<file path="config.mk">
export PLATFORM = ihp-sg13g2
export DESIGN_NAME = rgb_compositor
export DESIGN_NICKNAME = d
export VERILOG_FILES = /design/src/rtl/rgb_compositor.sv
export SDC_FILE = /design/constraint.sdc
export NUM_CORES = 1
export LEC_CHECK = 0
export BUFFER_PORTS_ARGS = -buffer_cell sg13g2_buf_2
export CAP_MARGIN = 20
export CORE_AREA = 25 25 253 234
export DETAILED_ROUTE_END_ITERATION = 10
export DIE_AREA = 0 0 278 259
export PLACE_DENSITY = 0.52
export SYNTH_ARGS = -nofsm -noshare
export SYNTH_HDL_FRONTEND = slang
export SYNTH_SLANG_ARGS = --single-unit
</file>
<file path="constraint.sdc">
create_clock -name clk_i -period 5.9 [get_ports clk_i]
set_clock_uncertainty 0.2 [all_clocks]
set_input_delay 0.295 -clock clk_i [delete_from_list [all_inputs] [get_ports clk_i]]
set_output_delay 0.295 -clock clk_i [all_outputs]
set_load 0.05 [all_outputs]
</file>
<file path="src/rtl/rgb_compositor.sv">
// rgb_compositor
//   Two-stage pixel compositor that sits between the layer pixel generators
//   and the video output register.
//   Stage 1 picks a colour from the layers using the committed game state.
//   Stage 2 scales that colour by the current fade level.
//   A small FSM fades the picture out and back in whenever the game state
//   changes. Each step of the fade is one frame_start_i pulse.
//
// Optional build macro: RGB_COMPOSITOR_COLOR_KEY_EN
//   When defined, this adds the KEY_COLOR parameter and the key_enable_i port.
//   A keyed priority layer whose pixel equals KEY_COLOR is treated as
//   transparent.
//
// Ports
//   clk_i             clock
//   rst_i             synchronous active-high reset
//   display_enable_i  active video for the current pixel
//   frame_start_i     one-cycle pulse per frame (fade step)
//   state_i           game state: 0 menu, 1 playing, 2 continue, 3 final
//   map_enable_i      pixel lies inside the map area (OR-blend region)
//   layer_enable_i    per-layer pixel-valid
//   layer_rgb_i       layer k at [k*COLOR_BITS +: COLOR_BITS], {blue,green,red}
//   key_enable_i      per-layer colour-key enable (macro builds only)
//   blue_o/green_o/red_o  composited colour, 2 cycles after the inputs
//   de_o              display_enable_i aligned with the colour outputs
//   fade_busy_o       high while a fade is in progress
//
// Fade FSM
//   state    | meaning
//   IDLE     | level full, waiting for state_i to differ from committed state
//   FADE_OUT | level steps down per frame; commits state_i when it hits 0
//   FADE_IN  | level steps up per frame; returns to IDLE at full level

module rgb_compositor #(
  parameter int                       COLOR_BITS = 24,
  parameter int                       NUM_LAYERS = 5,
  parameter logic [NUM_LAYERS-1:0]    OR_MASK    = 5'b00111,
  parameter logic [COLOR_BITS-1:0]    BG_COLOR   = 24'hE0E0E0,
  parameter int                       FADE_LOG2  = 4
`ifdef RGB_COMPOSITOR_COLOR_KEY_EN
  ,
  parameter logic [COLOR_BITS-1:0]    KEY_COLOR  = 24'hFF00FF
`endif
) (
  input  logic                             clk_i,
  input  logic                             rst_i,
  input  logic                             display_enable_i,
  input  logic                             frame_start_i,
  input  logic [1:0]                       state_i,
  input  logic                             map_enable_i,
  input  logic [NUM_LAYERS-1:0]            layer_enable_i,
  input  logic [NUM_LAYERS*COLOR_BITS-1:0] layer_rgb_i,
`ifdef RGB_COMPOSITOR_COLOR_KEY_EN
  input  logic [NUM_LAYERS-1:0]            key_enable_i,
`endif
  output logic [COLOR_BITS/3-1:0]          blue_o,
  output logic [COLOR_BITS/3-1:0]          green_o,
  output logic [COLOR_BITS/3-1:0]          red_o,
  output logic                             de_o,
  output logic                             fade_busy_o
);

  localparam int CW = COLOR_BITS / 3;
  localparam int LW = FADE_LOG2 + 1;
  // Product width: a CW-bit channel times a level of at most 2^FADE_LOG2.
  localparam int PW = CW + FADE_LOG2 + 1;
  localparam logic [LW-1:0] LEVEL_FULL = LW'(2 ** FADE_LOG2);
  localparam logic [LW-1:0] LEVEL_ONE  = LW'(1);
  localparam logic [1:0]    ST_PLAYING = 2'd1;

  typedef enum logic [1:0] {
    IDLE     = 2'd0,
    FADE_OUT = 2'd1,
    FADE_IN  = 2'd2
  } fade_state_t;

  fade_state_t fade_q, fade_d;
  logic [LW-1:0] level_q, level_d;
  logic [1:0]    committed_q, committed_d;

  // ------------------------------------------------------------------
  // Fade FSM
  // ------------------------------------------------------------------
  always_ff @(posedge clk_i) begin
    if (rst_i) begin
      fade_q      <= IDLE;
      level_q     <= LEVEL_FULL;
      committed_q <= 2'd0;
    end else begin
      fade_q      <= fade_d;
      level_q     <= level_d;
      committed_q <= committed_d;
    end
  end

  always_comb begin
    fade_d      = fade_q;
    level_d     = level_q;
    committed_d = committed_q;
    case (fade_q)
      IDLE: begin
        // A frame pulse arriving together with the state change is not a step.
        if (state_i != committed_q) fade_d = FADE_OUT;
      end
      FADE_OUT: begin
        if (frame_start_i) begin
          // A fade reversed at level 0 must still commit on its next pulse,
          // so treat level 0 the same as level 1 here.
          if (level_q <= LEVEL_ONE) begin
            level_d     = '0;
            committed_d = state_i;
            fade_d      = FADE_IN;
          end else begin
            level_d = level_q - LEVEL_ONE;
          end
        end
      end
      FADE_IN: begin
        // A new state request takes priority over a coincident frame step.
        if (state_i != committed_q) begin
          fade_d = FADE_OUT;
        end else if (frame_start_i) begin
          if (level_q >= LEVEL_FULL - LEVEL_ONE) begin
            level_d = LEVEL_FULL;
            fade_d  = IDLE;
          end else begin
            level_d = level_q + LEVEL_ONE;
          end
        end
      end
      default: fade_d = IDLE;
    endcase
  end

  assign fade_busy_o = (fade_q != IDLE);

  // ------------------------------------------------------------------
  // Stage 1: layer selection
  // ------------------------------------------------------------------
  logic [NUM_LAYERS-1:0] key_hit;

`ifdef RGB_COMPOSITOR_COLOR_KEY_EN
  always_comb begin
    key_hit = '0;
    for (int k = 0; k < NUM_LAYERS; k++) begin
      key_hit[k] = key_enable_i[k] &&
                   (layer_rgb_i[k*COLOR_BITS +: COLOR_BITS] == KEY_COLOR);
    end
  end
`else
  assign key_hit = '0;
`endif

  logic [COLOR_BITS-1:0] layer_px;
  logic [COLOR_BITS-1:0] blend_color;
  logic [COLOR_BITS-1:0] prio_color;
  logic [COLOR_BITS-1:0] sel_color;

  always_comb begin
    layer_px    = '0;
    blend_color = '0;
    prio_color  = BG_COLOR;
    // Walk from the lowest priority upward so the lowest index wins.
    for (int k = NUM_LAYERS - 1; k >= 0; k--) begin
      layer_px = layer_rgb_i[k*COLOR_BITS +: COLOR_BITS];
      if (OR_MASK[k] && layer_enable_i[k]) blend_color = blend_color | layer_px;
      if (!OR_MASK[k] && layer_enable_i[k] && !key_hit[k]) prio_color = layer_px;
    end
  end

  always_comb begin
    sel_color = '0;
    if (!display_enable_i)             sel_color = '0;
    else if (committed_q != ST_PLAYING) sel_color = BG_COLOR;
    else if (map_enable_i)             sel_color = blend_color;
    else                               sel_color = prio_color;
  end

  logic [COLOR_BITS-1:0] s1_color;
  logic                  s1_de;

  always_ff @(posedge clk_i) begin
    if (rst_i) begin
      s1_color <= '0;
      s1_de    <= 1'b0;
    end else begin
      s1_color <= sel_color;
      s1_de    <= display_enable_i;
    end
  end

  // ------------------------------------------------------------------
  // Stage 2: fade scaling, channel c at s1_color[c*CW +: CW]
  // (0 red, 1 green, 2 blue)
  // ------------------------------------------------------------------
  logic [2:0][PW-1:0] prod;
  logic [2:0][CW-1:0] scaled;

  always_comb begin
    prod   = '0;
    scaled = '0;
    for (int c = 0; c < 3; c++) begin
      prod[c]   = PW'(s1_color[c*CW +: CW]) * PW'(level_q);
      scaled[c] = CW'(prod[c] >> FADE_LOG2);
    end
  end

  logic [2:0][CW-1:0] out_color;
  logic               out_de;

  always_ff @(posedge clk_i) begin
    if (rst_i) begin
      out_color <= '0;
      out_de    <= 1'b0;
    end else begin
      out_color <= s1_de ? scaled : '0;
      out_de    <= s1_de;
    end
  end

  assign red_o   = out_color[0];
  assign green_o = out_color[1];
  assign blue_o  = out_color[2];
  assign de_o    = out_de;

endmodule

</file>
=== Word-level counts from Yosys, hierarchy flattened ===
Cells that the tools add are included.

* Bits in registers: 59
* Input bits: 132
* Output and inout port bits: 26
* Logic and storage cells: 61

* Add/subtract/negate cells: 2
* Multipliers: 3
* Order comparisons: 2
* Eq/ne operators: 11
* Muxes and demuxes: 20
* Bitwise operators: 4
* Reduce and logical (&&, ||, !) cells: 9

{| class="wikitable"
|+ Operators by type and width
! operator !! count
|-
| 2-to-1 mux 24 bit || 7
|-
| bitwise OR 24 bit || 2
|-
| multiplier 8 x 5 -> 12 bit || 3
|-
| 2-to-1 mux 5 bit || 5
|-
| 2-to-1 mux 2 bit || 6
|-
| != test 2 bit (second input constant) || 5
|-
| one-hot mux 5 bit (2 select lines) || 1
|-
| != test 3 bit (second input constant) || 2
|-
| one-hot mux 2 bit (3 select lines) || 1
|-
| adder 5 x 1 -> 5 bit (second input constant) || 1
|-
| greater-or-equal comparator 5 x 4 -> 1 bit (second input constant) || 1
|-
| <= comparator 5 x 1 -> 1 bit (second input constant) || 1
|-
| AND reduction 5 bit || 1
|-
| subtractor 5 x 1 -> 5 bit (second input constant) || 1
|-
| AND reduction 4 bit || 1
|-
| nonzero test 2 bit || 2
|-
| OR reduction 2 bit || 2
|-
| AND reduction 3 bit || 1
|-
| OR reduction 3 bit || 1
|-
| equality test 2 x 1 -> 1 bit (second input constant) || 1
|-
| equality test 2 bit (second input constant) || 1
|-
| logical NOT 2 bit || 1
|-
| != test 2 x 1 -> 1 bit (second input constant) || 1
|-
| != test 2 bit || 1
|-
| inverter 1 bit || 2
|}

=== Longest topological paths before layout ===
Gate-level depths: netlist of run 1.

* Word-level depth: 7
* Depth in mapped cells: 16
* Gate-level depth less buffers: 12

=== Worst setup path after synthesis of run 1 ===
Ideal clock, no wire load.

* Kind: register -> register
* Start point: register s1_color[2]
* End point: register out_color (netlist bit red_o[5])
* Setup time: 121 ps
* Data arrival time: 2123 ps
* Data required time: 5579 ps
* Setup slack: 3456 ps
* Cell stages (with the launch flop): 15
* Buffers on the path: 2
* Clock period less this slack: 2444 ps
* Cells stage by stage: dfrbpq_1 -> buf_16 -> or2_2 -> nand4_1 -> a221oi_1 -> xor2_1 -> xnor2_1 -> a221oi_1 -> buf_4 -> nand2b_1 -> a221oi_1 -> a221oi_1 -> nor2_2 -> or4_1 -> nand4_1

* Longest elaborated chain between the ends: 1

{| class="wikitable"
|+ RTL lines
! what !! RTL line !! text
|-
| start: declaration || 179 || <nowiki>logic [COLOR_BITS-1:0] s1_color;</nowiki>
|-
| start signal: assignment || 187 || <nowiki>s1_color <= sel_color;</nowiki>
|-
| multiplier 8 x 5 -> 12 bit || 203 || <nowiki>prod[c] = PW'(s1_color[c*CW +: CW]) * PW'(level_q);</nowiki>
|-
| end signal: assignment || 216 || <nowiki>out_color <= s1_de ? scaled : '0;</nowiki>
|-
| end: declaration || 208 || <nowiki>logic [2:0][CW-1:0] out_color;</nowiki>
|}

Every way passes these cells.
A chain may end at the register's enable or synchronous reset.

=== Worst setup path after layout of run 1 ===
* Start point: register level_q[3]
* End point: register out_color (netlist bit blue_o[7])

* Longest elaborated chain between the ends: 1

{| class="wikitable"
|+ RTL lines
! what !! RTL line !! text
|-
| start: declaration || 78 || <nowiki>logic [LW-1:0] level_q, level_d;</nowiki>
|-
| start signal: assignment || 91 || <nowiki>level_q <= level_d;</nowiki>
|-
| multiplier 8 x 5 -> 12 bit || 203 ||
|}

Every way passes these cells.

==> out/metrics.cfg, run 1 <==
[timing]
hold_violations=0
final.setup.tns_ns=0
drv_slew=0
fin_crit_sh=0.533
rsz0062_at_grt=false
whs_ns=0.0232
max_freq_mhz=318
slew_headroom=0.848
drv_fanout=1
fin_crit_ns=3.15
tightest_slew_ns=0.381
finalSetupViolations=0

[clock_tree]
clock_latency_ns=0.30
cts_made_buffers=17
post_cts_resized=0
cts_hold_buffers=4
cts_tree=built
cts_buffer_depth=2
cts.sink_count=59
cts.htree.levels=4
clockRootBuffer=buf_8
clkSlewWorstSetupHoldPaths_ns=0.03
post-cts-setup-buffers=0

[drt]
avgRoutedWirePerCell_um=24.6
dr_total_vias=8672
drt-metal2-wl_um=15100
ant_nets=0
wl_um=35500
drc_errors=0
viasPerCell=5.99
wl_metal3_um=20100
route.metal4.wl_um=365
first_iter_violations=397
dr.pass1.iters=4

[synthesis]
ys_ff_latch=59
ys.flop_type=dfrbpq_1
synth_top_area_share=0.202
synth_most_common_cell=nand2_1
ys_seq_area_frac=0.202
netlist_area_um2=14300
synth_top_area_cell=dfrbpq_1
avgSynthCellArea_um2=11.8
syn-instance-count=1212
yosys-top-cells-count=nand2_1, o21ai_1, xnor2_1
synthTopCellsByArea=dfrbpq_1, xnor2_1, nand2_1, o21ai_1, a21oi_1
synth_cell_types=37
yosys_warnings=1

[worst_setup_path]
required_ns=5.88
critPathArrivalTime_ns=3.13
critPathKind=flip-flop to flip-flop
path_max_fanout=8
worstPathCellList=buf_1 > buf_1 > buf_1 > buf_1 > nand2_1 > xnor2_1 > xnor2_1 > a21oi_1 > or3_1 > a221oi_1 > o21ai_1 > nand3b_1 > a221oi_1 > nand3b_1 > nor2b_1 > mux2_1
end_kind=flip-flop
cp-start-kind=flip-flop
worst_path_most_repeated_cell=buf_1
slowest_delay_ns=0.23
cpMaxStageDelayCell=a221oi_1

[power_and_ir_drop]
max-vdd-ir-drop_uv=1730
p_per_area_nw_per_um2=80.5
power_leakage_nw=1910

[grt]
grt-ovfl-total=0
grt_pass1_vias=9099
gr-usage-all-layers=0.0645
grt_pass1_wl_um=54600
antenna_found_initial=0
grt_max_degree=17

[layout]
n_antenna_cell=0
post-route-util=0.361
syn2layout_area_growth_pct=16.8
layout-drive-gt1-share=0.125
n_fill_cell=3176
nNetsFinal=1576
final_cell_area_um2=16800

[placement]
post_dp_cell_area_um2=15900
port_buffers=157
dp.final_hpwl_um=29300
gp_congestion=0.610

[run_status]
status=finished with violations
violations=fanout limit

[floorplan]
fp.dieW_um=278
dieArea_um2=72000
start_util=0.309
fp.dieH_um=259
rows=54
io_pins=158
num_tap_cells=0
coreArea_um2=46400

[flow_run]
maxCapViolations=0

[min_path]
hold_path.class=input port to flip-flop

-- path summary, 6_finish.rpt --
kind,end,slack (ns),cells after the start,from
min,s1_color[11],0.02,3,map_enable_i
max reg2reg,blue_o[7],2.75,16,level_q[3]
min reg2reg,red_o[1],0.20,2,s1_de
max,blue_o[7],2.75,16,level_q[3]
-- per-layer routing --
metal / up-vias / track usage / share of wire
Metal3: 92 / 0.131 / 0.57
Metal5: - / 0 / 0.00028
Metal4: 3 / 0 / 0.010
Metal2: 3935 / 0.125 / 0.42
Metal1: 4642 / - / -
-- state kept, by name, indices dropped and copies added, names as in the netlist --
register     cells
level_q          5
committed_q      2
de_o             1
s1_color        24
red_o            8
s1_de            1
blue_o           8
fade_q           2
green_o          8
-- cell usage in the layout (no fill, tap or decap), drive strengths merged, types with 45 or more instances in the layout --
| cell type | Yosys | layout |
|---|---|---|
| o21ai | 98 | 98 |
| inv | 50 | 55 |
| nand2 | 178 | 178 |
| nor2 | 73 | 73 |
| buf | 101 | 269 |
| xnor2 | 94 | 94 |
| dfrbpq | 59 | 59 |
| a21oi | 84 | 84 |
| a22oi | 64 | 64 |
| and2 | 45 | 45 |
| tiehi | 1 | 59 |
-- worst max-delay path: cells and delay by family, from the launching register on --
family	cells	cell delay, ns
simple gates	5	0.68
buf+inv	4	0.75
mux	1	0.16
compound gates	4	0.67
xor+xnor	2	0.33
flops	1	0.22
-- power breakdown --
part / internal [W] / switching [W]
logic: 0.0000851 / 0.000121
registers: 0.000552 / 0.00000638
clock network: 0.000408 / 0.000174
-- cell type report --
cell class,instances,area (um^2),area share
tie cells,59,428,0.0256
flip-flops and latches,59,2890,0.172
inverters,50,274,0.0163
multi-input cells,1001,10200,0.609
repair buffers,256,2180,0.130
clock inverters,5,27.2,0.00162
clock buffers,17,749,0.0447
-- logic make-up (layout without fill, tap and decap cells) --
group,Yosys count,after routing,synth area share
simple gates,535,535,0.326
compound gates,319,319,0.234
buf+inv,151,328,0.0862
xor+xnor,135,135,0.137
flops,59,59,0.202
mux,12,12,0.0152
other cells,1,59,0.000506
-- per-stage QoR --
| stage | std cells | worst slack (ns) | power, W |
|---|---|---|---|
| after floorplan | 1270 | 3.46 | 0.000701 |
| after global placement | 1421 | 2.90 | 0.000764 |
| after detailed placement | 1421 | 2.78 | 0.000766 |
| after CTS | 1447 | 2.76 | 0.00136 |
| after global routing | 1447 | 2.50 | 0.00141 |
| final | 1447 | 2.75 | 0.00135 |
Note: power is estimated with default switching activity, not from simulation.
==> run 2: changes to the inputs <==
- clock period: 5.9 -> 3.1 ns (I/O delays scaled with it)
==> out/metrics.cfg, run 2 (synthesized netlist as in run 1, its figures left out) <==
[drt]
dr_total_vias=9046
drc_errors=0
wl_metal3_um=20100
drt-metal2-wl_um=15600
dr.pass1.iters=4
viasPerCell=5.91
avgRoutedWirePerCell_um=23.8
wl_um=36400
ant_nets=0
first_iter_violations=326
route.metal4.wl_um=697

[worst_setup_path]
critPathArrivalTime_ns=2.83
cpMaxStageDelayCell=dfrbpq_1
r2r_setup_slack_ns=0.25
end_kind=flip-flop
path_max_fanout=8
path_buf_inv=3
worstPathCellList=buf_2 > buf_1 > buf_1 > nand2_1 > and2_1 > o21ai_1 > xnor2_1 > xnor2_1 > xor2_1 > xnor2_1 > nand3b_1 > a221oi_1 > nand3b_1 > nor2b_1 > mux2_1
crit_family=XOR/XNOR gates
critPathKind=flip-flop to flip-flop
slowest_delay_ns=0.22
cp-start-kind=flip-flop
required_ns=3.08
worst_path_most_repeated_cell=xnor2_1

[layout]
top_register=s1_color
layout_commonest_cell=nand2_1
n_fill_cell=3046
syn2layout_area_growth_pct=25.4
n_antenna_cell=0
largest_register_ff_count=24
multi_input_area_um2=10200
layout-drive-gt1-share=0.123
seq_area_um2=2890
nNetsFinal=1660
layout_common_cells=nand2_1, buf_2, buf_1
final_cells=1531

[power_and_ir_drop]
power_leakage_nw=1860
clkPwrFrac=0.421
p_int_w=0.00204
total_power_w=0.00261
combPwrFrac=0.170
seq_power_share=0.409
switching_share=0.218
p_switching_w=0.000567
max-vdd-ir-drop_uv=13000
p_per_area_nw_per_um2=145

[grt]
gr-usage-all-layers=0.0666
antenna_found_initial=0
grt_max_degree=17
grt_pass1_vias=9344
top_usage_layer=Metal2
use_metal2=0.133
grt_pass1_wl_um=56800
use_metal4=0.000969
grt_use_metal3=0.132
grt-ovfl-total=0

[clock_tree]
clkSlewWorstSetupHoldPaths_ns=0.03
cts_made_buffers=17
cts.htree.levels=4
clock_latency_ns=0.30
cts.sink_count=59
cts_tree=built
cts_buffer_depth=2
clockRootBuffer=buf_8

[floorplan]
coreArea_um2=46400
rows=54
start_util=0.309
num_tap_cells=0
io_pins=158
dieArea_um2=72000
fp.dieH_um=259
fp.dieW_um=278

[placement]
gp_congestion=0.607
dp.final_hpwl_um=29700
port_buffers=157
post-place-cells=1428

[timing]
whs_ns=0.00883
drv_slew=0
tightest_slew_ns=0.371
finalSetupViolations=0
drv_fanout=1
hold_violations=0
slew_headroom=0.852
fin_crit_sh=0.918
max_freq_mhz=351
fin_crit_ns=2.85
final.setup.tns_ns=0
rsz0062_at_grt=true

[run_status]
violations=fanout limit
status=finished with violations

[flow_run]
maxCapViolations=0

[min_path]
hold_path.class=input port to flip-flop

## run 2: cell count changes in the layout (fill, tap and decap cells not counted)
cell	change
buf_1	+10
buf_2	+7
dlygate4sd3_1	+67
## run 2: what timing repair did
action	CTS	global route
gates resized for setup	0	2
hold endpoints to repair	33	1
setup buffers	0	10
hold buffers	70	1
setup endpoints to repair	0	3
## run 2: per-stage QoR
step                      worst slack [ns]  instance area (um^2)  utilization
final                                0.254                 18000        0.387
after global routing               -0.0238                 18000        0.387
after CTS                            0.187                 17900        0.385
after detailed placement             0.192                 16000        0.344
after global placement               0.294                 16000        0.344
after floorplan                      0.656                 14800            -
## run 2: cell type report
cell class	instances	share of cell area
inverters	50	0.0152
clock inverters	5	0.00151
tie cells	59	0.0238
clock buffers	17	0.0417
repair buffers	340	0.190
multi-input cells	1001	0.568
flip-flops and latches	59	0.161
## run 2: worst paths after layout
path / from / to / cells after the start
max: level_q[2] / blue_o[7] / 15
min: layer_rgb_i[94] / s1_color[22] / 4
max reg2reg: level_q[2] / blue_o[7] / 15
min reg2reg: fade_q[0] / fade_q[0] / 3
## run 2: worst register-to-register path, delay by kind of cell (launching register included)
kind | cells | stage delay (ns)
multiplexers | 1 | 0.16
AND/OR/NAND/NOR | 5 | 0.64
XOR/XNOR | 4 | 0.66
buffers and inverters | 3 | 0.49
flip-flops | 1 | 0.22
AO/OA/AOI/OAI | 2 | 0.36
## run 2: power groups by stage
stage	Clock (W)	Combinational [W]	Sequential, W
after CTS	0.00113	0.000436	0.00107
after floorplan	0	0.000262	0.00107
after global routing	0.00117	0.000489	0.00107
after detailed placement	0	0.000383	0.00107
after global placement	0	0.000381	0.00107
final	0.00110	0.000443	0.00107
## run 2: layer usage
metal,vias to the layer above,share of wire
Metal2,4111,0.43
Metal3,126,0.55
Metal5,-,0
Metal4,0,0.019
Metal1,4809,-
==> run 3: changes to the inputs <==
- CAP_MARGIN: 20 -> unset
- clock period: 3.1 -> 2.9 ns (I/O delays scaled with it)
==> out/metrics.cfg, run 3 (synthesized netlist as in run 1, its figures left out) <==
[layout]
n_antenna_cell=0
n_fill_cell=3075
largest_register_ff_count=24
post-route-util=0.392
layout-drive-gt1-share=0.120
layout_commonest_cell=nand2_1
final_cells=1556
layout_common_cells=nand2_1, buf_2, buf_1
syn2layout_area_growth_pct=26.9
top_register=s1_color
multi_input_area_um2=10200
final_cell_area_um2=18200
seq_area_um2=2890
nNetsFinal=1685

[grt]
use_metal4=0
antenna_found_initial=0
grt_use_metal3=0.133
use_metal2=0.133
grt-ovfl-total=0
gr-usage-all-layers=0.0667
grt_pass1_wl_um=56700
top_usage_layer=Metal3
grt_max_degree=17
grt_pass1_vias=9333

[floorplan]
coreArea_um2=46400
fp.dieH_um=259
dieArea_um2=72000
num_tap_cells=0
rows=54
start_util=0.309
io_pins=158
fp.dieW_um=278

[drt]
drc_errors=0
first_iter_violations=380
wl_um=36500
dr.pass1.iters=4
ant_nets=0
dr_total_vias=9045
viasPerCell=5.81
avgRoutedWirePerCell_um=23.5

[placement]
post_dp_cell_area_um2=16200
post-place-cells=1452
gp_congestion=0.609
dp.final_hpwl_um=29800
port_buffers=157
place_ws_ns=0.153

[timing]
tightest_slew_ns=0.315
finalSetupViolations=0
hold_violations=0
whs_ns=0.00590
max_freq_mhz=360
fin_crit_sh=0.957
layout_setup_ws_ns=0.125
slew_headroom=0.874
drv_fanout=1
drv_slew=0
fin_crit_ns=2.77

[flow_run]
maxCapViolations=0

[worst_setup_path]
r2r_start=level_q[4]
r2r_cells=14
critPathKind=flip-flop to flip-flop
critPathArrivalTime_ns=2.77
required_ns=2.89
r2r-end=blue_o[7]
cp-start-kind=flip-flop
end_kind=flip-flop
path_max_fanout=7
r2r_setup_slack_ns=0.13

[min_path]
holdPathStages=5
worstHoldStart=layer_rgb_i[31]
hold_path.class=input port to flip-flop
hold_end=s1_color[7]

[run_status]
status=finished with violations
violations=fanout limit

[clock_tree]
cts.htree.levels=4
clockRootBuffer=buf_8
cts.sink_count=59
clock_latency_ns=0.30
cts_made_buffers=17
cts_tree=built
cts_buffer_depth=2
clkSlewWorstSetupHoldPaths_ns=0.03

[power_and_ir_drop]
power_leakage_nw=1850
p_per_area_nw_per_um2=154
max-vdd-ir-drop_uv=4650

run 3: per-stage QoR:
stage	power, W	setup TNS, ns
floorplan	0.00143	0
global placement	0.00156	0
detailed placement	0.00157	0
CTS	0.00283	0
global route	0.00292	-0.000445
finish	0.00279	0
run 3: worst max path at each step:
stage	from	end	slack [ns]	cells past startpoint
floorplan	s1_color[2]	red_o[5]	0.46	14
global placement	level_q[2]	blue_o[7]	0.22	14
detailed placement	level_q[2]	blue_o[7]	0.15	14
CTS	level_q[2]	blue_o[7]	0.15	14
global route	level_q[3]	red_o[5]	-0.0004	14
finish	level_q[4]	blue_o[7]	0.13	14
run 3: area by class of cell:
cell class	count	area share
tie cells	59	0.0235
multi-input cells	1001	0.561
clock inverters	5	0.00150
clock buffers	17	0.0412
repair buffers	365	0.199
inverters	50	0.0151
flip-flops and latches	59	0.159
run 3: timing repair:
| action | CTS | global route |
|---|---|---|
| endpoints found under the hold margin | 33 | 0 |
| setup buffers | 0 | 9 |
| endpoints found under the setup margin | 0 | 5 |
| hold buffers | 73 | 0 |
| resized for setup | 0 | 1 |
run 3: per-layer routing:
metal / routed length, um / part of all wire / vias up
Metal5: 0 / 0 / -
Metal2: 15700 / 0.43 / 4074
Metal4: 566 / 0.015 / 0
Metal1: - / - / 4865
Metal3: 20300 / 0.55 / 106
run 3: worst max-delay path: stages, from the launching register on:
cell and delay, ns:
dfrbpq_1 0.24, buf_1 0.18, a21oi_1 0.09, or3_1 0.15
a221oi_1 0.26, xor2_1 0.25, buf_1 0.14, xnor2_1 0.14
o21ai_1 0.17, a21oi_1 0.12, o21ai_1 0.10, a221oi_1 0.22
nand3b_1 0.13, nor2b_1 0.12, mux2_1 0.16
run 3: where the power goes:
part           internal, W  switching [W]
clock network     0.000830       0.000342
registers          0.00112      0.0000158
logic             0.000231       0.000250
total              0.00218       0.000608
